[src/rtl/page_walker.sv]
// page_walker: two-level (10/10/12) hardware page-table walker servicing TLB misses.
//
// A TLB miss (fault) latches the faulting virtual address and the page-table base,
// then reads the level-1 and level-0 PTEs through a req/gnt/rvalid read port. A
// successful walk returns the physical address on fault_input with a one-cycle
// unfault strobe, followed by one HOLD cycle that ignores the TLB's stale fault.
// A failed walk raises page_fault (fault_input = va) until pf_ack.
//
// PTE format: bit0 V, bit1 L (leaf), [31:12] PPN.
//
// Optional feature: define PAGE_WALKER_SUPERPAGE_EN to accept a level-1 leaf as a
// superpage. Without it a level-1 leaf is reported as a page fault.
//
// Ports:
//   clk, rst          clock; asynchronous active-low reset
//   fault             TLB miss request (level)
//   compare_input     faulting virtual address
//   ptbr              page table base, bits [31:12] used
//   fault_input       translated physical address (or va on page fault)
//   unfault           one-cycle refill strobe
//   mem_req/mem_addr  registered read request, held until mem_gnt
//   mem_gnt           request accepted this cycle
//   mem_rvalid/rdata  read data return
//   page_fault        failed translation, held until pf_ack
//   pf_ack            page fault acknowledge
//   busy              walker not idle
module page_walker #(
    parameter int unsigned BIT_COUNT = 32,
    parameter int unsigned PAGE_BITS = 12
) (
    input  logic                 clk,
    input  logic                 rst,
    input  logic                 fault,
    input  logic [BIT_COUNT-1:0] compare_input,
    input  logic [BIT_COUNT-1:0] ptbr,
    output logic [BIT_COUNT-1:0] fault_input,
    output logic                 unfault,
    output logic                 mem_req,
    output logic [BIT_COUNT-1:0] mem_addr,
    input  logic                 mem_gnt,
    input  logic                 mem_rvalid,
    input  logic [BIT_COUNT-1:0] mem_rdata,
    output logic                 page_fault,
    input  logic                 pf_ack,
    output logic                 busy
);

    localparam int unsigned PpnW = BIT_COUNT - PAGE_BITS;
    localparam int unsigned VpnW = PpnW / 2;

    typedef enum logic [2:0] {
        StIdle,
        StL1Req,
        StL1Wait,
        StL0Req,
        StL0Wait,
        StHold,
        StPf
    } state_e;

    state_e                state_q, state_d;
    logic [BIT_COUNT-1:0]  va_q, va_d;
    logic [PpnW-1:0]       base_q, base_d;
    logic [BIT_COUNT-1:0]  fault_input_q, fault_input_d;
    logic                  unfault_q, unfault_d;
    logic                  mem_req_q, mem_req_d;
    logic [BIT_COUNT-1:0]  mem_addr_q, mem_addr_d;
    logic                  page_fault_q, page_fault_d;

    logic                  pte_v;
    logic                  pte_l;
    logic [PpnW-1:0]       pte_ppn;

    assign pte_v   = mem_rdata[0];
    assign pte_l   = mem_rdata[1];
    assign pte_ppn = mem_rdata[BIT_COUNT-1:PAGE_BITS];

    // PTE flag-gap bits and the ptbr offset are architecturally ignored.
    logic unused_ok;
    assign unused_ok = ^{ptbr[PAGE_BITS-1:0], mem_rdata[PAGE_BITS-1:2]};

    always_comb begin
        state_d       = state_q;
        va_d          = va_q;
        base_d        = base_q;
        fault_input_d = fault_input_q;
        unfault_d     = 1'b0;
        mem_req_d     = mem_req_q;
        mem_addr_d    = mem_addr_q;
        page_fault_d  = page_fault_q;

        case (state_q)
            StIdle: begin
                if (fault) begin
                    va_d    = compare_input;
                    base_d  = ptbr[BIT_COUNT-1:PAGE_BITS];
                    state_d = StL1Req;
                end
            end

            StL1Req: begin
                // First cycle here launches the request from the latched va/base;
                // a grant only counts once the request is actually visible.
                if (!mem_req_q) begin
                    mem_req_d  = 1'b1;
                    mem_addr_d = {base_q, va_q[BIT_COUNT-1 -: VpnW], 2'b00};
                end else if (mem_gnt) begin
                    mem_req_d = 1'b0;
                    state_d   = StL1Wait;
                end
            end

            StL1Wait: begin
                if (mem_rvalid) begin
                    if (!pte_v) begin
                        page_fault_d  = 1'b1;
                        fault_input_d = va_q;
                        state_d       = StPf;
                    end else if (!pte_l) begin
                        // Pointer PTE: next table base, issue the L0 read straight away.
                        base_d     = pte_ppn;
                        mem_req_d  = 1'b1;
                        mem_addr_d = {pte_ppn, va_q[PAGE_BITS +: VpnW], 2'b00};
                        state_d    = StL0Req;
                    end else begin
`ifdef PAGE_WALKER_SUPERPAGE_EN
                        fault_input_d = {mem_rdata[BIT_COUNT-1 -: VpnW],
                                         va_q[BIT_COUNT-VpnW-1:0]};
                        unfault_d     = 1'b1;
                        state_d       = StHold;
`else
                        page_fault_d  = 1'b1;
                        fault_input_d = va_q;
                        state_d       = StPf;
`endif
                    end
                end
            end

            StL0Req: begin
                if (mem_gnt) begin
                    mem_req_d = 1'b0;
                    state_d   = StL0Wait;
                end
            end

            StL0Wait: begin
                if (mem_rvalid) begin
                    if (pte_v && pte_l) begin
                        fault_input_d = {pte_ppn, va_q[PAGE_BITS-1:0]};
                        unfault_d     = 1'b1;
                        state_d       = StHold;
                    end else begin
                        page_fault_d  = 1'b1;
                        fault_input_d = va_q;
                        state_d       = StPf;
                    end
                end
            end

            // The TLB still shows fault for the refilled miss during this cycle.
            StHold: begin
                state_d = StIdle;
            end

            StPf: begin
                if (pf_ack) begin
                    page_fault_d = 1'b0;
                    state_d      = StIdle;
                end
            end

            default: begin
                state_d      = StIdle;
                mem_req_d    = 1'b0;
                page_fault_d = 1'b0;
            end
        endcase
    end

    always_ff @(posedge clk or negedge rst) begin
        if (!rst) begin
            state_q       <= StIdle;
            va_q          <= '0;
            base_q        <= '0;
            fault_input_q <= '0;
            unfault_q     <= 1'b0;
            mem_req_q     <= 1'b0;
            mem_addr_q    <= '0;
            page_fault_q  <= 1'b0;
        end else begin
            state_q       <= state_d;
            va_q          <= va_d;
            base_q        <= base_d;
            fault_input_q <= fault_input_d;
            unfault_q     <= unfault_d;
            mem_req_q     <= mem_req_d;
            mem_addr_q    <= mem_addr_d;
            page_fault_q  <= page_fault_d;
        end
    end

    assign fault_input = fault_input_q;
    assign unfault     = unfault_q;
    assign mem_req     = mem_req_q;
    assign mem_addr    = mem_addr_q;
    assign page_fault  = page_fault_q;
    assign busy        = (state_q != StIdle);

endmodule

[config.mk]
export PLATFORM = asap7
export DESIGN_NAME = page_walker
export DESIGN_NICKNAME = d
export VERILOG_FILES = /design/src/rtl/page_walker.sv
export SDC_FILE = /design/constraint.sdc
export NUM_CORES = 1
export LEC_CHECK = 0
export ABC_CLOCK_PERIOD_IN_PS = 180
export BUFFER_PORTS_ARGS = -buffer_cell BUFx2_ASAP7_75t_R
export CORE_UTILIZATION = 30
export CORNER = BC
export CTS_CLUSTER_SIZE = 8
export DETAILED_ROUTE_END_ITERATION = 8
export SYNTH_ARGS = -nofsm -noshare
export SYNTH_HDL_FRONTEND = slang
export SYNTH_SLANG_ARGS = --single-unit
[constraint.sdc]
# times in ps, capacitances in fF
create_clock -name clk -period 180 [get_ports clk]
set_input_delay 18 -clock clk [delete_from_list [all_inputs] [get_ports clk]]
set_output_delay 18 -clock clk [all_outputs]
set_load 5 [all_outputs]
[asap7_excerpts/config.mk]
# Excerpt of asap7/config.mk
# A value set with ?= is a default, which the design's own settings replace.
export DONT_USE_CELLS          = *x1p*_ASAP7* *xp*_ASAP7*
export DONT_USE_CELLS          += SDF* ICG*
export MIN_ROUTING_LAYER       ?= M2
export MIN_CLK_ROUTING_LAYER   ?= M4
export MAX_ROUTING_LAYER       ?= M7
[asap7_excerpts/tech.lef]
# Excerpt of asap7/lef/asap7_tech_1x_201209.lef
LAYER M2
  TYPE ROUTING ;
  DIRECTION HORIZONTAL ;
  WIDTH 0.018 ;
  PITCH 0.045 0.036 ;
END M2
LAYER M3
  TYPE ROUTING ;
  DIRECTION VERTICAL ;
  PITCH 0.036 ;
  WIDTH 0.018 ;
END M3
LAYER M4
  TYPE ROUTING ;
  DIRECTION HORIZONTAL ;
  PITCH 0.048 ;
  WIDTH 0.024 ;
END M4
LAYER M5
  TYPE ROUTING ;
  DIRECTION VERTICAL ;
  PITCH 0.048 ;
  WIDTH 0.024 ;
END M5
LAYER M6
  TYPE ROUTING ;
  DIRECTION HORIZONTAL ;
  PITCH 0.064 ;
  WIDTH 0.032 ;
END M6
LAYER M7
  TYPE ROUTING ;
  DIRECTION VERTICAL ;
  PITCH 0.064 ;
  WIDTH 0.032 ;
  TYPE ROUTING ;
  DIRECTION VERTICAL ;
END M7
# Excerpt of asap7/lef/asap7sc7p5t_28_R_1x_220121a.lef
SITE asap7sc7p5t
  CLASS CORE ;
  SIZE 0.054 BY 0.270 ;
END asap7sc7p5t
[asap7_excerpts/setRC.tcl]
# Excerpt of asap7/setRC.tcl
# kohm/um and fF/um, for estimates until the routed wires are extracted.
set_layer_rc -layer M2 -resistance 4.62311E-02 -capacitance 1.84542E-01
set_layer_rc -layer M3 -resistance 3.63251E-02 -capacitance 1.53955E-01
set_layer_rc -layer M4 -resistance 2.03083E-02 -capacitance 1.89434E-01
set_layer_rc -layer M5 -resistance 1.93005E-02 -capacitance 1.71593E-01
set_layer_rc -layer M6 -resistance 1.18619E-02 -capacitance 1.76146E-01
set_layer_rc -layer M7 -resistance 1.25311E-02 -capacitance 1.47030E-01
set_wire_rc -signal -resistance 3.23151E-02 -capacitance 1.73323E-01
set_wire_rc -clock -resistance 5.13971E-02 -capacitance 1.44549E-01
[asap7_excerpts/cells.lib]
/* An excerpt, not the whole library; the values are those that the flow read. Cells: for some kinds
   of gate, the type with the most instances after synthesis of run 1. Some cells of the worst setup
   path after synthesis of run 1 are included. Delay tables are given for some arcs of that path,
   cut to the rows and columns near its slews and loads. Where several tables fit an arc's edges,
   the slowest sets its delay; tables that set no delay on this path are left out. The other tables
   are samples, cut to their first index points. All files have the units and conditions of the
   first. Everything else is left out. */
/* asap7/lib/NLDM/asap7sc7p5t_INVBUF_RVT_FF_nldm_220122.lib.gz */
library (asap7sc7p5t_INVBUF_RVT_FF_nldm_211120) {
  delay_model : table_lookup;
  capacitive_load_unit (1,ff);
  leakage_power_unit : "1pW";
  time_unit : "1ps";
  voltage_unit : "1V";
  nom_temperature : 0;
  nom_voltage : 0.77;
  operating_conditions (PVT_0P77V_0C) {
    process : 1;
    temperature : 0;
    voltage : 0.77;
  }
  lu_table_template (delay_template_7x7_x1) {
    variable_1 : input_net_transition;
    variable_2 : total_output_net_capacitance;
  }
  cell (BUFx2_ASAP7_75t_R) {
    area : 0.0729;
    pin (Y) {
      direction : output;
      function : "A";
      timing () {
        related_pin : "A";
        timing_sense : positive_unate;
        timing_type : combinational;
        cell_fall (delay_template_7x7_x1) {
          index_1 ("5, 10");
          index_2 ("5.76, 11.52, 23.04");
          values ( \
            "19.421, 26.363, 39.8217", \
            "21.0313, 27.9712, 41.4448" \
          );
        }
      }
    }
    pin (A) {
      direction : input;
      capacitance : 0.577042;
      rise_capacitance : 0.577042;
      fall_capacitance : 0.576706;
    }
  }
  cell (INVx1_ASAP7_75t_R) {
    area : 0.04374;
    leakage_power () {
      value : 32.6162;
    }
    pin (Y) {
      direction : output;
      function : "!A";
    }
    pin (A) {
      direction : input;
      capacitance : 0.683716;
      rise_capacitance : 0.683678;
      fall_capacitance : 0.683716;
    }
  }
}
/* asap7/lib/NLDM/asap7sc7p5t_OA_RVT_FF_nldm_211120.lib.gz */
library (asap7sc7p5t_OA_RVT_FF_nldm_211120) {
  lu_table_template (delay_template_7x7_x1) {
    variable_1 : input_net_transition;
    variable_2 : total_output_net_capacitance;
  }
  cell (OA21x2_ASAP7_75t_R) {
    area : 0.10206;
    pin (Y) {
      direction : output;
      function : "(A1 * B) + (A2 * B)";
      timing () {
        related_pin : "B";
        timing_sense : positive_unate;
        timing_type : combinational;
        when : "(A1 * !A2)";
        cell_rise (delay_template_7x7_x1) {
          index_1 ("5, 10, 20");
          index_2 ("1.44, 2.88");
          values ( \
            "16.2206, 18.7715", \
            "17.1387, 19.688", \
            "18.9316, 21.4773" \
          );
        }
      }
    }
    pin (A1) {
      direction : input;
      capacitance : 0.618357;
      rise_capacitance : 0.61012;
      fall_capacitance : 0.618357;
    }
    pin (A2) {
      direction : input;
      capacitance : 0.64849;
      rise_capacitance : 0.64849;
      fall_capacitance : 0.648421;
    }
    pin (B) {
      direction : input;
      capacitance : 0.636321;
      rise_capacitance : 0.636321;
      fall_capacitance : 0.629252;
    }
  }
}
/* asap7/lib/NLDM/asap7sc7p5t_SIMPLE_RVT_FF_nldm_211120.lib.gz */
library (asap7sc7p5t_SIMPLE_RVT_FF_nldm_250407) {
  lu_table_template (delay_template_7x7) {
    variable_1 : input_net_transition;
    variable_2 : total_output_net_capacitance;
  }
  power_lut_template (power_template_7x7) {
    variable_1 : input_transition_time;
    variable_2 : total_output_net_capacitance;
  }
  cell (AND3x1_ASAP7_75t_R) {
    area : 0.08748;
    pin (Y) {
      direction : output;
      function : "(A * B * C)";
      timing () {
        related_pin : "C";
        timing_sense : positive_unate;
        timing_type : combinational;
        cell_fall (delay_template_7x7) {
          index_1 ("10, 20, 40");
          index_2 ("0.72, 1.44");
          values ( \
            "13.1027, 15.0537", \
            "15.9746, 17.9579", \
            "20.0091, 22.0642" \
          );
        }
      }
    }
    pin (A) {
      direction : input;
      capacitance : 0.653322;
      rise_capacitance : 0.652422;
      fall_capacitance : 0.653322;
    }
    pin (B) {
      direction : input;
      capacitance : 0.612447;
      rise_capacitance : 0.612447;
      fall_capacitance : 0.601276;
    }
    pin (C) {
      direction : input;
      capacitance : 0.645417;
      rise_capacitance : 0.645417;
      fall_capacitance : 0.633478;
    }
  }
  cell (NAND2x1_ASAP7_75t_R) {
    area : 0.08748;
    cell_leakage_power : 73.0228;
    leakage_power () {
      value : 73.0228;
    }
    pin (Y) {
      direction : output;
      function : "(!A) + (!B)";
      timing () {
        related_pin : "B";
        timing_sense : negative_unate;
        timing_type : combinational;
        cell_rise (delay_template_7x7) {
          index_1 ("5, 10, 20");
          index_2 ("0.72, 1.44");
          values ( \
            "6.22961, 8.31209", \
            "7.80387, 9.91639", \
            "10.0462, 12.84" \
          );
        }
      }
      internal_power () {
        related_pin : "B";
        rise_power (power_template_7x7) {
          index_1 ("5, 10, 20");
          index_2 ("0.72, 1.44, 2.88");
          values ( \
            "0.258992, 0.283162, 0.305277", \
            "0.236216, 0.257186, 0.281577", \
            "0.228164, 0.240709, 0.257539" \
          );
        }
      }
    }
    pin (A) {
      direction : input;
      capacitance : 1.07898;
      rise_capacitance : 1.07898;
      fall_capacitance : 1.04531;
    }
    pin (B) {
      direction : input;
      capacitance : 1.08055;
      rise_capacitance : 1.07894;
      fall_capacitance : 1.08055;
    }
  }
  cell (NOR2x1_ASAP7_75t_R) {
    area : 0.08748;
    pin (Y) {
      direction : output;
      function : "(!A * !B)";
      timing () {
        related_pin : "A";
        timing_sense : negative_unate;
        timing_type : combinational;
        cell_fall (delay_template_7x7) {
          index_1 ("20, 40");
          index_2 ("1.44, 2.88");
          values ( \
            "13.0528, 16.8839", \
            "16.8677, 21.8466" \
          );
        }
      }
    }
    pin (A) {
      direction : input;
      capacitance : 1.08944;
      rise_capacitance : 1.05275;
      fall_capacitance : 1.08944;
    }
    pin (B) {
      direction : input;
      capacitance : 1.10419;
      rise_capacitance : 1.10419;
      fall_capacitance : 1.10223;
    }
  }
  cell (OR4x1_ASAP7_75t_R) {
    area : 0.10206;
    pin (Y) {
      direction : output;
      function : "(A) + (B) + (C) + (D)";
      timing () {
        related_pin : "A";
        timing_sense : positive_unate;
        timing_type : combinational;
        cell_fall (delay_template_7x7) {
          index_1 ("5, 10");
          index_2 ("0.72, 1.44, 2.88");
          values ( \
            "21.6998, 24.5747, 29.284", \
            "22.7491, 25.6279, 30.3266" \
          );
        }
      }
    }
    pin (A) {
      direction : input;
      capacitance : 0.65693;
      rise_capacitance : 0.65693;
      fall_capacitance : 0.65538;
    }
    pin (B) {
      direction : input;
      capacitance : 0.613645;
      rise_capacitance : 0.602144;
      fall_capacitance : 0.613645;
    }
    pin (C) {
      direction : input;
      capacitance : 0.612334;
      rise_capacitance : 0.599666;
      fall_capacitance : 0.612334;
    }
    pin (D) {
      direction : input;
      capacitance : 0.630443;
      rise_capacitance : 0.61667;
      fall_capacitance : 0.630443;
    }
  }
}
/* asap7/lib/NLDM/asap7sc7p5t_SEQ_RVT_FF_nldm_220123.lib */
library (asap7sc7p5t_SEQ_RVT_FF_nldm_220123) {
  lu_table_template (delay_template_7x7) {
    variable_1 : input_net_transition;
    variable_2 : total_output_net_capacitance;
  }
  power_lut_template (passive_power_template_7x1) {
    variable_1 : input_transition_time;
  }
  cell (DFFASRHQNx1_ASAP7_75t_R) {
    area : 0.37908;
    leakage_power () {
      value : 190.671;
    }
    pin (QN) {
      direction : output;
      function : "IQN";
      timing () {
        related_pin : "CLK";
        timing_sense : non_unate;
        timing_type : rising_edge;
        cell_rise (delay_template_7x7) {
          index_1 ("5, 10");
          index_2 ("2.88, 5.76, 11.52");
          values ( \
            "46.3054, 55.9834, 72.4464", \
            "47.8334, 57.5094, 74.0094" \
          );
        }
      }
    }
    pin (CLK) {
      direction : input;
      capacitance : 0.503152;
      rise_capacitance : 0.503152;
      fall_capacitance : 0.502958;
      internal_power () {
        when : "(!D * !RESETN * !SETN * !QN)";
        rise_power (passive_power_template_7x1) {
          index_1 ("5, 10");
          values ( \
            "0.3345, 0.32966" \
          );
        }
      }
    }
    pin (D) {
      direction : input;
      capacitance : 0.623429;
      rise_capacitance : 0.623429;
      fall_capacitance : 0.620511;
    }
    pin (RESETN) {
      direction : input;
      capacitance : 0.802909;
      rise_capacitance : 0.802909;
      fall_capacitance : 0.800303;
    }
    pin (SETN) {
      direction : input;
      capacitance : 1.16446;
      rise_capacitance : 1.16211;
      fall_capacitance : 1.16446;
    }
    ff (IQN,IQNN) {
      clear : "!SETN";
      clocked_on : "CLK";
      next_state : "!D";
      preset : "!RESETN";
    }
  }
}
======== Word level (Yosys, flattened, before mapping) ========
Cells that the tools add are included.
cells by class
  eq/ne operators ......................... 18
  muxes and demuxes ....................... 44
  bitwise logic cells ..................... 2
  reductions and logical operators ........ 15
operator list
  operator                                             count
  two-way mux 32 bit                                   9
  one-hot mux 32 bit (2 select lines)                  2
  two-way mux 20 bit                                   4
  one-hot mux 20 bit (2 select lines)                  1
  two-way mux 3 bit                                    9
  != test 2 bit, second input constant                 11
  one-hot mux 3 bit (6 select lines)                   1
  two-way mux 1 bit                                    15
  AND reduction 5 bit                                  3
  equality test 3 bit, second input constant           3
  one-hot mux 1 bit (4 select lines)                   2
  OR reduction 4 bit                                   2
  AND reduction 7 bit                                  1
  equality test 3 x 2 -> 1 bit, second input constant  2
  AND reduction 6 bit                                  1
  nonzero test 2 bit                                   3
  AND reduction 4 bit                                  1
  equality test 3 x 1 -> 1 bit, second input constant  1
  logical NOT 3 bit                                    1
  != test 3 bit, second input constant                 1
  nonzero test 3 bit                                   1
  two-way mux 2 bit                                    1
  inverter 1 bit                                       2
  AND reduction 2 bit                                  1
  logical AND 1 bit                                    1
storage, ports and cells
  flip-flop bits (word level) ............. 122
  output and inout port bits .............. 68
  logic and storage cells ................. 87

======== Depth between registers and ports, before layout ========
Gate-level depths: netlist of run 1.
  word-level depth ........................ 4
  mapped depth ............................ 7

======== Worst setup path before layout of run 1 ========
OpenSTA, ideal clock, no wires.
  path kind ............................... reg2reg
  start ................................... reg state_q[2]
  end ..................................... reg state_q[1]
  library setup time ...................... 14.7 ps
  data arrival time ....................... 174.7 ps
  required time ........................... 165.3 ps
  setup slack ............................. -9.4 ps
  cell stages (with the launch flop) ...... 8
  buffers on the path ..................... 2
  clock period less this slack ............ 189.4 ps
  cells stage by stage .................... DFFASRHQNx1 BUFx3 NOR2x1 AND3x1 OR4x1 BUFx2 NAND2x1 OA21x2
between the ends
  longest elaborated chain between the ends .. 3
  elaborated cells on any way between the ends .. 15
  classes of those cells .................. 12 x eq/ne; 1 x mux; 2 x reduce/logical
RTL lines
  what                                                        RTL line  RTL
  from (decl)                                                 61        state_e state_q, state_d;
  from (signal assigned)                                      183       state_q <= StIdle;
  from (signal assigned)                                      192       state_q <= state_d;
  equality test 3 x 1 -> 1 bit, or another cell as far along  92        case (state_q)
  != test 2 bit (no line)                                     --
  AND reduction 7 bit (no line)                               --
Parallel ways exist; a longest one is shown, timed or not.
A chain may end at the register's enable or synchronous reset.

======== Final worst setup path of run 1 ========
  start ................................... reg state_q[1]
  end ..................................... reg base_q[3]
between the ends
  longest elaborated chain between the ends .. 3
  elaborated cells on any way between the ends .. 9
  classes of those cells .................. 5 x eq/ne; 1 x mux; 3 x reduce/logical
RTL lines
  what                                                               RTL line  RTL
  equality test 3 x 2 -> 1 bit or logical NOT 3 bit (tied branches)  92
  != test 2 bit (no line) or nonzero test 2 bit (tied branches)      --
  AND reduction 5 bit (no line)                                      --
  to (signal assigned)                                               194       base_q <= base_d;
  to (decl)                                                          63        logic [PpnW-1:0] base_q, base_d;
Parallel ways exist; a longest one is shown, timed or not.

======== Use of the excerpt's cells after synthesis of run 1 ========
cells by type
  cell                           count  area of all instances (um^2)
  DFFASRHQNx1                    120    45.490
  INVx1                          92     4.024
  NAND2x1                        58     5.074
  OA21x2                         37     3.776
  NOR2x1                         35     3.062
  BUFx2                          25     1.822
  AND3x1                         6      0.525
  OR4x1                          2      0.204
  types not in the excerpt (23)  226    25.107
  all cells                      601    89.084

======== Cell delays on the worst setup path before layout of run 1 ========
OpenSTA, ideal clock, no wires.
start of the path
  path kind ............................... reg2reg
  launch clock arrival .................... 0.0 ps
arcs
  cell         arc        transitions   input transition (ps)  load capacitance (fF)  cell delay (ps)
  DFFASRHQNx1  CLK to QN  rise to rise  0.0                    4.04                   48.7
  BUFx3        A to Y     rise to rise  34.0                   8.27                   25.3
  NOR2x1       A to Y     rise to fall  20.1                   2.36                   15.5
  AND3x1       C to Y     fall to fall  18.4                   1.27                   17.0
  OR4x1        A to Y     fall to fall  8.9                    0.58                   21.9
  BUFx2        A to Y     fall to fall  9.2                    6.05                   21.1
  NAND2x1      B to Y     fall to rise  18.0                   0.64                   9.3
  OA21x2       B to Y     rise to rise  10.9                   0.62                   15.8
end of the path
  data arrival time ....................... 174.7 ps
  required time ........................... 165.3 ps
  setup slack ............................. -9.4 ps

==> results.yml, run 1 <==
power:
  ir_drop_v: 0.0133
  leakagePower_nw: 72.2
  power_mw: 7.21
  p_per_area_mw_per_mm2: 53100
timing:
  layout_min_cycle_time_ps: 209
  hold_violations: 0
  rsz0062_at_grt: "yes"
  skew_ps: 3.42
  setup_ws_ps: -29.3
  max_freq_mhz: 4780
  fin_crit_sh: 1.16
  drv_slew: 0
  tightest_slew_ps: 112
  relSlewSlack: 0.651
  setup_viol_count_final: 107
cts:
  cts_buffers: 17
  root_buffer: "BUFx4"
  cts.path.max_buffers: 2
  cts_tree: "built"
  h-tree-depth: 4
  cts.sinks: 120
  clock_latency_ps: 62
  path_clk_slew_ps: 11
status:
  violations: "negative setup slack"
  status: "complete, but fails checks"
global_route:
  grt_pass1_wl_mm: 3.73
  grt_usage: 0.0815
  grt_overflow: 0
  grt_pass1_vias: 7125
  grt_max_degree: 32
place:
  placed_cell_area_sq_um: 111
  portBuffers: 145
  dpl.cell_count: 1005
  pre_cts_ws_ps: -13.0
  dp_hpwl_mm: 1.66
  gp_congestion: 0.537
critical_path:
  worstPathArrival_ps: 256
  crit_path_max_incr_delay_ps: 45
  cp-end-kind: "register"
  r2r_start: "state_q[1]$_DFFE_PN0P_"
  path_max_fanout: 5
  crit_top_cell: "BUFx6f"
  cp-start-kind: "register"
  critical_path.startpoint: "state_q[1]$_DFFE_PN0P_"
  critical-path-slowest-cell: "DFFASRHQNx1"
  crit_path_cell_trace: "BUFx3 > INVx3 > BUFx6f > BUFx6f > BUFx6f > OAI21x1 > AO211x2 > BUFx6f > BUFx12f > NAND2x2 > OA21x2"
  crit_required_ps: 227
  rrSetupSlack_ps: -29
  critical_path_class: "reg2reg"
layout:
  multi_input_area_sq_um: 37.7
  n_antenna_cell: 0
  fill_cells: 1521
  layoutNonFillerInstCount: 1243
  utilization: 0.465
  drive_gt1_frac: 0.523
  final_area_sq_um: 136
  area.growth.synth_to_final_pct: 52.4
  regArea_sq_um: 45.5
  final_nets: 1206
worst_hold_path:
  hold_class: "in2reg"
  hp-start: "mem_rdata[0]"
detailed_routing:
  ant_nets: 0
  firstDrtPassIters: 4
  drc: 0
  viasPerCell: 6.05
  vias: 7514
  wl_mm: 2.47
  wl_per_cell_microns: 1.99
  drtIter0Drc: 192
synthesis:
  synth_flop_cell: "DFFASRHQNx1"
  async_reset_ff_frac: 1.00
  avgSynthCellArea_sq_um: 0.148
  syn-cell-area_sq_um: 89.1
  syn_inst: 601
  yosysSeqAreaShare: 0.511
  ys_seq_elements: 120
  synth_cell_type_count: 31
  yosysWarningCount: 1
floorplanning:
  die_h_microns: 19.2
  initial_core_util: 0.305
  pin_count: 170
  num_rows: 63
  core-area_sq_um: 292
  die_area_sq_um: 370
  die_x_microns: 19.2
job:
  drv_cap: 0
-- stage by stage --
stage / TNS, ps / hold WS (ps)
final: -1818 / 3.02
after floorplan: -148 / 1.10
after detailed placement: -871 / 32.1
after global placement: -683 / 30.0
after CTS: -1644 / 0.600
after global routing: -2507 / 0.217
-- repair_timing --
item,CTS,global route
hold buffers,170,0
gates resized for setup,65,47
endpoints found under the hold margin,127,0
endpoints found under the setup margin,118,121
cloned,14,2
pin swaps,23,23
setup buffers,14,7
-- area by class of cell --
type / instances / share of cell area
clock buffers: 28 / 0.0377
clock inverters: 4 / 0.00236
inverters: 94 / 0.0310
multi-input cells: 343 / 0.278
flip-flops and latches: 120 / 0.335
well taps: 126 / 0.0271
tie cells: 122 / 0.0393
repair buffers: 406 / 0.250
-- report_power, final --
part / internal (mW) / leakage [nW] / switching (mW)
clock network: 0.787 / 4.98 / 0.426
logic: 1.96 / 53.1 / 1.89
registers: 1.76 / 14.2 / 0.388
-- cells in the mapped netlist (2+ instances only) --
| cell | n | area [sq um] |
|---|---|---|
| AO21x1 | 54 | 4.72 |
| OAI21x1 | 4 | 0.467 |
| OAI22x1 | 11 | 1.60 |
| AOI221x1 | 2 | 0.408 |
| BUFx4f | 5 | 0.583 |
| INVx3 | 2 | 0.146 |
| OA211x2 | 21 | 2.45 |
| DFFASRHQNx1 | 120 | 45.5 |
| INVx1 | 92 | 4.02 |
| AND4x1 | 2 | 0.204 |
| OR3x1 | 3 | 0.262 |
| XOR2x2 | 2 | 0.321 |
| AND3x1 | 6 | 0.525 |
| BUFx6f | 3 | 0.437 |
| NAND2x1 | 58 | 5.07 |
| AND2x2 | 25 | 2.19 |
| OA21x2 | 37 | 3.78 |
| BUFx3 | 12 | 1.05 |
| OR4x1 | 2 | 0.204 |
| NOR2x1 | 35 | 3.06 |
| AOI21x1 | 22 | 2.57 |
| AO22x1 | 50 | 6.56 |
| BUFx2 | 25 | 1.82 |
-- state kept, by name (all words and copies together) (netlist names) --
name,count
unfault,1
base_q,20
mem_addr,30
page_fault,1
state_q,3
mem_req,1
fault_input,32
va_q,32
-- layer usage --
| metal | wire, microns | GRT usage | vias to the layer above | share of wire |
|---|---|---|---|---|
| M7 | 0 | 0 | - | 0 |
| M6 | 0 | 0 | 0 | 0 |
| M5 | 84 | 0.0232 | 0 | 0.034 |
| M4 | 205 | 0.0282 | 96 | 0.083 |
| M3 | 1190 | 0.160 | 384 | 0.48 |
| M2 | 992 | 0.189 | 4154 | 0.40 |
| M1 | - | - | 2880 | - |
-- worst max-delay path: cells and delay by family, from the launching register on --
| kind | cells | cell delay, ps |
|---|---|---|
| buffers and inverters | 7 | 91 |
| AOI/OAI and AO/OA | 3 | 47 |
| and+or+nand+nor | 1 | 7 |
| DFF | 1 | 45 |
-- cell usage in the layout (no fill, tap or decap), drive strengths merged --
cell type,netlist,final
BUF,45,434
DFFASRHQN,120,120
TIEHI,1,120
INV,94,98
NAND2,58,58
AO21,54,54
AO22,50,50
OA21,37,39
NOR2,35,35
AND2,26,27
AOI21,22,22
OA211,21,21
OAI22,11,11
AND3,6,6
OAI21,4,4
OR3,3,3
AND4,2,2
XOR2,2,2
AOI221,2,2
OR4,2,2
TIELO,1,2
AND5,2,2
AO211,1,1
AO32,1,1
AO221,1,1
-- cell families after synthesis --
family | synth area share
xor+xnor | 0.00360
flops | 0.511
buf+inv | 0.0905
compound gates | 0.259
simple gates | 0.136
other cells | 0.000982
-- worst paths after layout --
check | end | cells after the start
min in group asynchronous | fault_input[20]$_DFFE_PN0P_ | 5
hold reg to reg | fault_input[17]$_DFFE_PN0P_ | 1
setup reg to reg | base_q[3]$_DFFE_PN0P_ | 11
setup / recovery | base_q[3]$_DFFE_PN0P_ | 11
max in group asynchronous | state_q[2]$_DFFE_PN0P_ | 5
hold / removal | mem_req$_DFFE_PN0P_ | 4
(Power assumes the default switching activity.)
==> run 2, diff against run 1 <==
--- a/config.mk
+++ b/config.mk
@@ -7,10 +7,13 @@
 export LEC_CHECK = 0
 export ABC_CLOCK_PERIOD_IN_PS = 180
 export BUFFER_PORTS_ARGS = -buffer_cell BUFx2_ASAP7_75t_R
+export CELL_PAD_IN_SITES_DETAIL_PLACEMENT = 1
+export CELL_PAD_IN_SITES_GLOBAL_PLACEMENT = 1
 export CORE_UTILIZATION = 30
 export CORNER = BC
 export CTS_CLUSTER_SIZE = 8
 export DETAILED_ROUTE_END_ITERATION = 8
+export PLACE_DENSITY_LB_ADDON = 0.1
 export SYNTH_ARGS = -nofsm -noshare
 export SYNTH_HDL_FRONTEND = slang
 export SYNTH_SLANG_ARGS = --single-unit
==> run 2 against run 1 <==
Net effect:
- the run still ends with negative setup slack unresolved
- setup slack gained 12 ps
- clock power shrank 9.9%
- flip-flop and latch count is the same
- critical path depth shrank 5
- combinational power shrank 4%
- largest cell class unchanged
- largest power group unchanged
- cell area shrank 0.83%
- power shrank 4.0%
- die area is the same
- non-clock buffer count shrank 3
==> results.yml, run 2 (synthesized netlist as in run 1, its figures left out) <==
status:
  status: "complete, but fails checks"
  violations: "negative setup slack"
cts:
  clock_latency_ps: 63
  path_clk_slew_ps: 11
  cts.sinks: 120
  root_buffer: "BUFx4"
  cts_tree: "built"
  h-tree-depth: 4
  cts_buffers: 17
  cts.path.max_buffers: 2
critical_path:
  crit_path_cell_trace: "BUFx3 > OA211x2 > OA21x2 > BUFx6f > NAND2x1 > OA21x2"
  critical_path_class: "reg2reg"
  crit_top_cell: "OA21x2"
  rrSetupSlack_ps: -17
  worstPathArrival_ps: 245
  crit_path_max_incr_delay_ps: 46
  path_max_fanout: 8
  reg2regPathDepth: 6
  cp-end-kind: "register"
  critical-path-top-delay-family: "compound AO/OA/AOI/OAI gates"
  cp-start-kind: "register"
  reg2reg_to: "fault_input[6]$_DFFE_PN0P_"
  critical-path-slowest-cell: "DFFASRHQNx1"
  crit_required_ps: 228
  path_buf_inv: 2
  r2r_start: "state_q[2]$_DFFE_PN0P_"
detailed_routing:
  wl_mm: 2.64
  viasPerCell: 6.08
  ant_nets: 0
  drtIter0Drc: 103
  wl_per_cell_microns: 2.12
  drc: 0
  vias: 7548
  firstDrtPassIters: 4
timing:
  drv_slew: 0
  fin_tns_setup_ps: -968
  tightest_slew_ps: 88.8
  hold_violations: 0
  fin_crit_sh: 1.10
  setup_viol_count_final: 87
  setup_ws_ps: -17.3
  layout_min_cycle_time_ps: 197
  skew_ps: 4.03
  worst_hold_slack_ps: 2.39
  rsz0062_at_grt: "yes"
  max_freq_mhz: 5070
  relSlewSlack: 0.723
layout:
  area.growth.synth_to_final_pct: 51.2
  layout_common_cells: "BUFx2 (324), DFFASRHQNx1 (120), TIEHIx1 (120)"
  layoutNonFillerInstCount: 1241
  regArea_sq_um: 45.5
  final_nets: 1204
  fill_cells: 1983
  n_antenna_cell: 0
  multi_input_area_sq_um: 37.9
  final_common_cell: "BUFx2"
  drive_gt1_frac: 0.518
  final_area_sq_um: 135
power:
  ir_drop_v: 0.0105
  p_sw_frac: 0.397
  p_seq_frac: 0.309
  comb_power_share: 0.534
  p_per_area_mw_per_mm2: 51400
  p_switching_mw: 2.75
  clock_power_share: 0.157
  p_int_mw: 4.17
  leakagePower_nw: 70.0
place:
  dp_hpwl_mm: 1.78
  portBuffers: 145
  placed_cell_area_sq_um: 111
  pre_cts_ws_ps: -14.8
  gp_congestion: 0.527
  dpl.cell_count: 1002
global_route:
  grt_overflow: 0
  grt_max_degree: 33
  grt_pass1_wl_mm: 4.00
  top_usage_layer: "M2"
  grt_pass1_vias: 7591
  grt_usage: 0.0875
  gr-usage-m4: 0.0332
  grt_util_m3: 0.184
  m2_usage: 0.189
floorplanning:
  die_h_microns: 19.2
  die_area_sq_um: 370
  pin_count: 170
  die_x_microns: 19.2
  num_rows: 63
  initial_core_util: 0.305
  core-area_sq_um: 292
job:
  drv_cap: 0
worst_hold_path:
  min_delay_worst_endpoint: "base_q[3]$_DFFE_PN0P_"
  hp-start: "mem_rdata[15]"
  hold_class: "in2reg"
  min_path_cells: 4
-- run 2: cell count changes in the layout (fill, tap and decap cells not counted), moves of 2 or more --
cell          delta
BUFx6f           -8
NAND2x2          +4
BUFx8            -3
NAND2x1          -4
AO22x2           -8
BUFx12           -4
INVx5            +7
AND2x2           +2
INVx3            +3
BUFx3            -4
AO22x1           +8
BUFx2            +5
CKINVDCx5p33     +2
-- run 2: worst max-delay path by stage --
stage | start | endpoint | slack [ps] | cells past startpoint
after global placement | state_q[1]$_DFFE_PN0P_ | fault_input[1]$_DFFE_PN0P_ | -13 | 6
final | state_q[2]$_DFFE_PN0P_ | fault_input[6]$_DFFE_PN0P_ | -17 | 6
after CTS | state_q[2]$_DFFE_PN0P_ | base_q[1]$_DFFE_PN0P_ | -15 | 7
after floorplan | state_q[1]$_DFFE_PN0P_ | fault_input[26]$_DFFE_PN0P_ | -8 | 6
after detailed placement | state_q[1]$_DFFE_PN0P_ | fault_input[3]$_DFFE_PN0P_ | -15 | 6
after global routing | state_q[1]$_DFFE_PN0P_ | fault_input[27]$_DFFE_PN0P_ | -20 | 7
-- run 2: worst min-delay path, stage by stage --
cell    delay, ps
BUFx2          10
BUFx2          16
AO21x1         16
OA21x2         16
-- run 2: final cells by class --
cell class / count / share of cell area
Inverter: 94 / 0.0312
Multi-Input combinational cell: 344 / 0.281
Sequential cell: 120 / 0.338
Tie cell: 122 / 0.0396
Tap cell: 126 / 0.0273
Clock inverter: 15 / 0.0134
Clock buffer: 17 / 0.0250
Timing Repair Buffer: 403 / 0.244
-- run 2: layer usage --
metal | up-vias | wire (microns) | part of all wire
M1 | 2877 | - | -
M2 | 4213 | 1030 | 0.39
M3 | 371 | 1320 | 0.50
M4 | 87 | 210 | 0.080
M5 | 0 | 72 | 0.027
M6 | 0 | 0 | 0
M7 | - | 0 | 0
-- run 2: what timing repair did --
item / 4_1_cts / 5_1_grt
hold buffers: 175 / 5
endpoints found under the setup margin: 116 / 87
pin swaps: 29 / 21
setup buffers: 13 / 5
endpoints found under the hold margin: 129 / 5
resized for setup: 46 / 47
gates cloned: 10 / 2
-- run 2: through the flow --
step / utilization / power, mW
after global routing: 0.461 / 7.16
final: 0.461 / 6.92
after CTS: 0.451 / 6.76
after global placement: 0.379 / 5.35
after floorplan: - / 4.60
after detailed placement: 0.379 / 5.38
-- run 2: power by group through the flow --
stage	Combinational, mW	Clock, mW	Sequential [mW]
detailed placement	3.23	0	2.15
CTS	3.54	1.10	2.12
floorplan	2.50	0	2.09
finish	3.70	1.09	2.14
global placement	3.21	0	2.15
global route	3.86	1.13	2.17
==> run 3, diff against run 2 <==
--- a/config.mk
+++ b/config.mk
@@ -9,11 +9,13 @@
 export BUFFER_PORTS_ARGS = -buffer_cell BUFx2_ASAP7_75t_R
 export CELL_PAD_IN_SITES_DETAIL_PLACEMENT = 1
 export CELL_PAD_IN_SITES_GLOBAL_PLACEMENT = 1
+export CORE_ASPECT_RATIO = 1.75
 export CORE_UTILIZATION = 30
 export CORNER = BC
 export CTS_CLUSTER_SIZE = 8
 export DETAILED_ROUTE_END_ITERATION = 8
 export PLACE_DENSITY_LB_ADDON = 0.1
+export SLEW_MARGIN = 15
 export SYNTH_ARGS = -nofsm -noshare
 export SYNTH_HDL_FRONTEND = slang
 export SYNTH_SLANG_ARGS = --single-unit
==> run 3 against run 2 <==
Net effect:
- the run still ends with negative setup slack unresolved
- largest cell class unchanged
- cell area rose by 4.2%
- final cell count grew 3.4%
- utilization grew 1.6 points
- first-iteration DRC count shrank 4.9%
- power is 9.2% higher
- global-route usage rose by 0.35 points
- worst hold slack worse by 0.40 ps
- clock skew increased by 1.9 ps
- count of clock-buffer cells in the layout increased by 6
- critical endpoint is now mem_addr[24]$_DFFE_PN0P_
- non-clock buffer count did not move
- die area is 0.73% higher
==> results.yml, run 3 (synthesized netlist as in run 1, its figures left out) <==
status:
  status: "complete, but fails checks"
  violations: "negative setup slack"
global_route:
  grt_overflow: 0
  grt_pass1_vias: 7584
  grt_max_degree: 34
  grt_pass1_wl_mm: 4.17
  grt_usage: 0.0910
floorplanning:
  pin_count: 170
  num_rows: 84
  die_area_sq_um: 373
  die_x_microns: 15.0
  initial_core_util: 0.303
  core-area_sq_um: 294
  die_h_microns: 24.8
timing:
  rsz0062_at_grt: "yes"
  relSlewSlack: 0.626
  drv_slew: 0
  skew_ps: 5.95
  fin_crit_sh: 1.14
  max_freq_mhz: 4880
  hold_violations: 0
  setup_viol_count_final: 104
  tightest_slew_ps: 120
  layout_min_cycle_time_ps: 205
  setup_ws_ps: -24.8
critical_path:
  worstPathArrival_ps: 257
  critical_path.startpoint: "state_q[0]$_DFFE_PN0P_"
  reg2reg_to: "mem_addr[24]$_DFFE_PN0P_"
  cp-end-kind: "register"
  rrSetupSlack_ps: -25
  r2r_start: "state_q[0]$_DFFE_PN0P_"
  crit_required_ps: 232
  crit_path_end: "mem_addr[24]$_DFFE_PN0P_"
  path_max_fanout: 5
  cp-start-kind: "register"
  reg2regPathDepth: 8
  critical_path_class: "reg2reg"
place:
  dp_hpwl_mm: 1.86
  gp_congestion: 0.542
  pre_cts_ws_ps: -17.1
  portBuffers: 145
detailed_routing:
  m3_length_mm: 1.55
  vias: 7635
  wl_m4_microns: 199
  ant_nets: 0
  viasPerCell: 5.95
  wl_per_cell_microns: 2.16
  drc: 0
  drtIter0Drc: 98
  wl_m2_microns: 950
  wl_mm: 2.77
  firstDrtPassIters: 4
cts:
  path_clk_slew_ps: 9
  h-tree-depth: 4
  clock_latency_ps: 60
  cts.path.max_buffers: 2
  cts.sinks: 120
  cts_tree: "built"
  cts_buffers: 17
  root_buffer: "BUFx8"
power:
  p_int_mw: 4.70
  leakagePower_nw: 76.2
  p_seq_frac: 0.290
  comb_power_share: 0.504
  ir_drop_v: 0.0121
  p_per_area_mw_per_mm2: 53900
  p_sw_frac: 0.378
  p_switching_mw: 2.86
  clock_power_share: 0.206
layout:
  final_nets: 1204
  drive_gt1_frac: 0.525
  final_common_cell: "BUFx2"
  fill_cells: 1994
  area.growth.synth_to_final_pct: 57.6
  layout_common_cells: "BUFx2 (316), DFFASRHQNx1 (120), TIEHIx1 (120)"
  utilization: 0.478
  n_antenna_cell: 0
job:
  drv_cap: 0
worst_hold_path:
  hp-start: "mem_rdata[28]"
  hold_class: "in2reg"
## run 3: cell count changes in the layout (fill, tap and decap cells not counted), sizes merged
cell     delta
BUF         +6
INV         -4
CKINVDC     -2
AND2        -1
OA21        +1
## run 3: metrics by stage
stage	std cells	total power, mW	cell area (sq um)	hold WS, ps	TNS (ps)
6_report	1283	7.56	140	1.98	-1767
5_1_grt	1283	7.81	140	0.0160	-2375
4_1_cts	1261	7.33	136	0.199	-1635
3_5_place_dp	1041	5.40	112	33.0	-922
3_3_place_gp	1041	5.35	112	32.8	-756
2_1_floorplan	721	4.60	94.6	1.10	-148
## run 3: critical path, stage by stage (launching register included)
cell         delay [ps]
DFFASRHQNx1          49
BUFx6f               20
INVx4                 6
BUFx6f               12
AND3x1               19
OA21x2               22
OAI21x1              21
BUFx3                24
AO22x1               20
## run 3: metal layers
metal  share of wire  vias to the layer above  GRT usage
M5             0.028                        0     0.0265
M3              0.56                      368      0.206
M4             0.072                       75     0.0311
M7                 0                        -          0
M1                 -                     2878          -
M6                 0                        0          0
M2              0.34                     4314      0.176
## run 3: power groups by stage
stage	Clock, mW	Combinational, mW	Sequential [mW]
floorplan	0	2.50	2.09
global placement	0	3.19	2.16
detailed placement	0	3.23	2.17
CTS	1.57	3.60	2.16
global route	1.61	3.98	2.22
finish	1.55	3.82	2.19
## run 3: what timing repair did
item,4_1_cts,5_1_grt
endpoints found under the hold margin,130,7
gates resized for setup,60,58
hold buffers,163,7
setup buffers,11,13
pin swaps,14,43
cloned,14,4
setup endpoints to repair,117,117
## run 3: worst min-delay path by stage
stage | endpoint | slack, ps | cells past startpoint
6_report | fault_input[28]$_DFFE_PN0P_ | 2 | 5
5_1_grt | fault_input[13]$_DFFE_PN0P_ | 0.02 | 5
3_5_place_dp | va_q[15]$_DFFE_PN0P_ | 33 | 2
3_3_place_gp | va_q[7]$_DFFE_PN0P_ | 33 | 2
2_1_floorplan | base_q[0]$_DFFE_PN0P_ | 1 | 0
4_1_cts | mem_addr[24]$_DFFE_PN0P_ | 0.2 | 4
## run 3: area by class of cell
class	count	area, sq um	area share
tie cells	122	5.34	0.0380
inverters	94	4.23	0.0301
well taps	168	4.90	0.0349
flip-flops and latches	120	45.5	0.324
clock inverters	9	0.758	0.00540
clock buffers	23	6.37	0.0454
multi-input cells	344	38.9	0.277
repair buffers	403	34.4	0.245
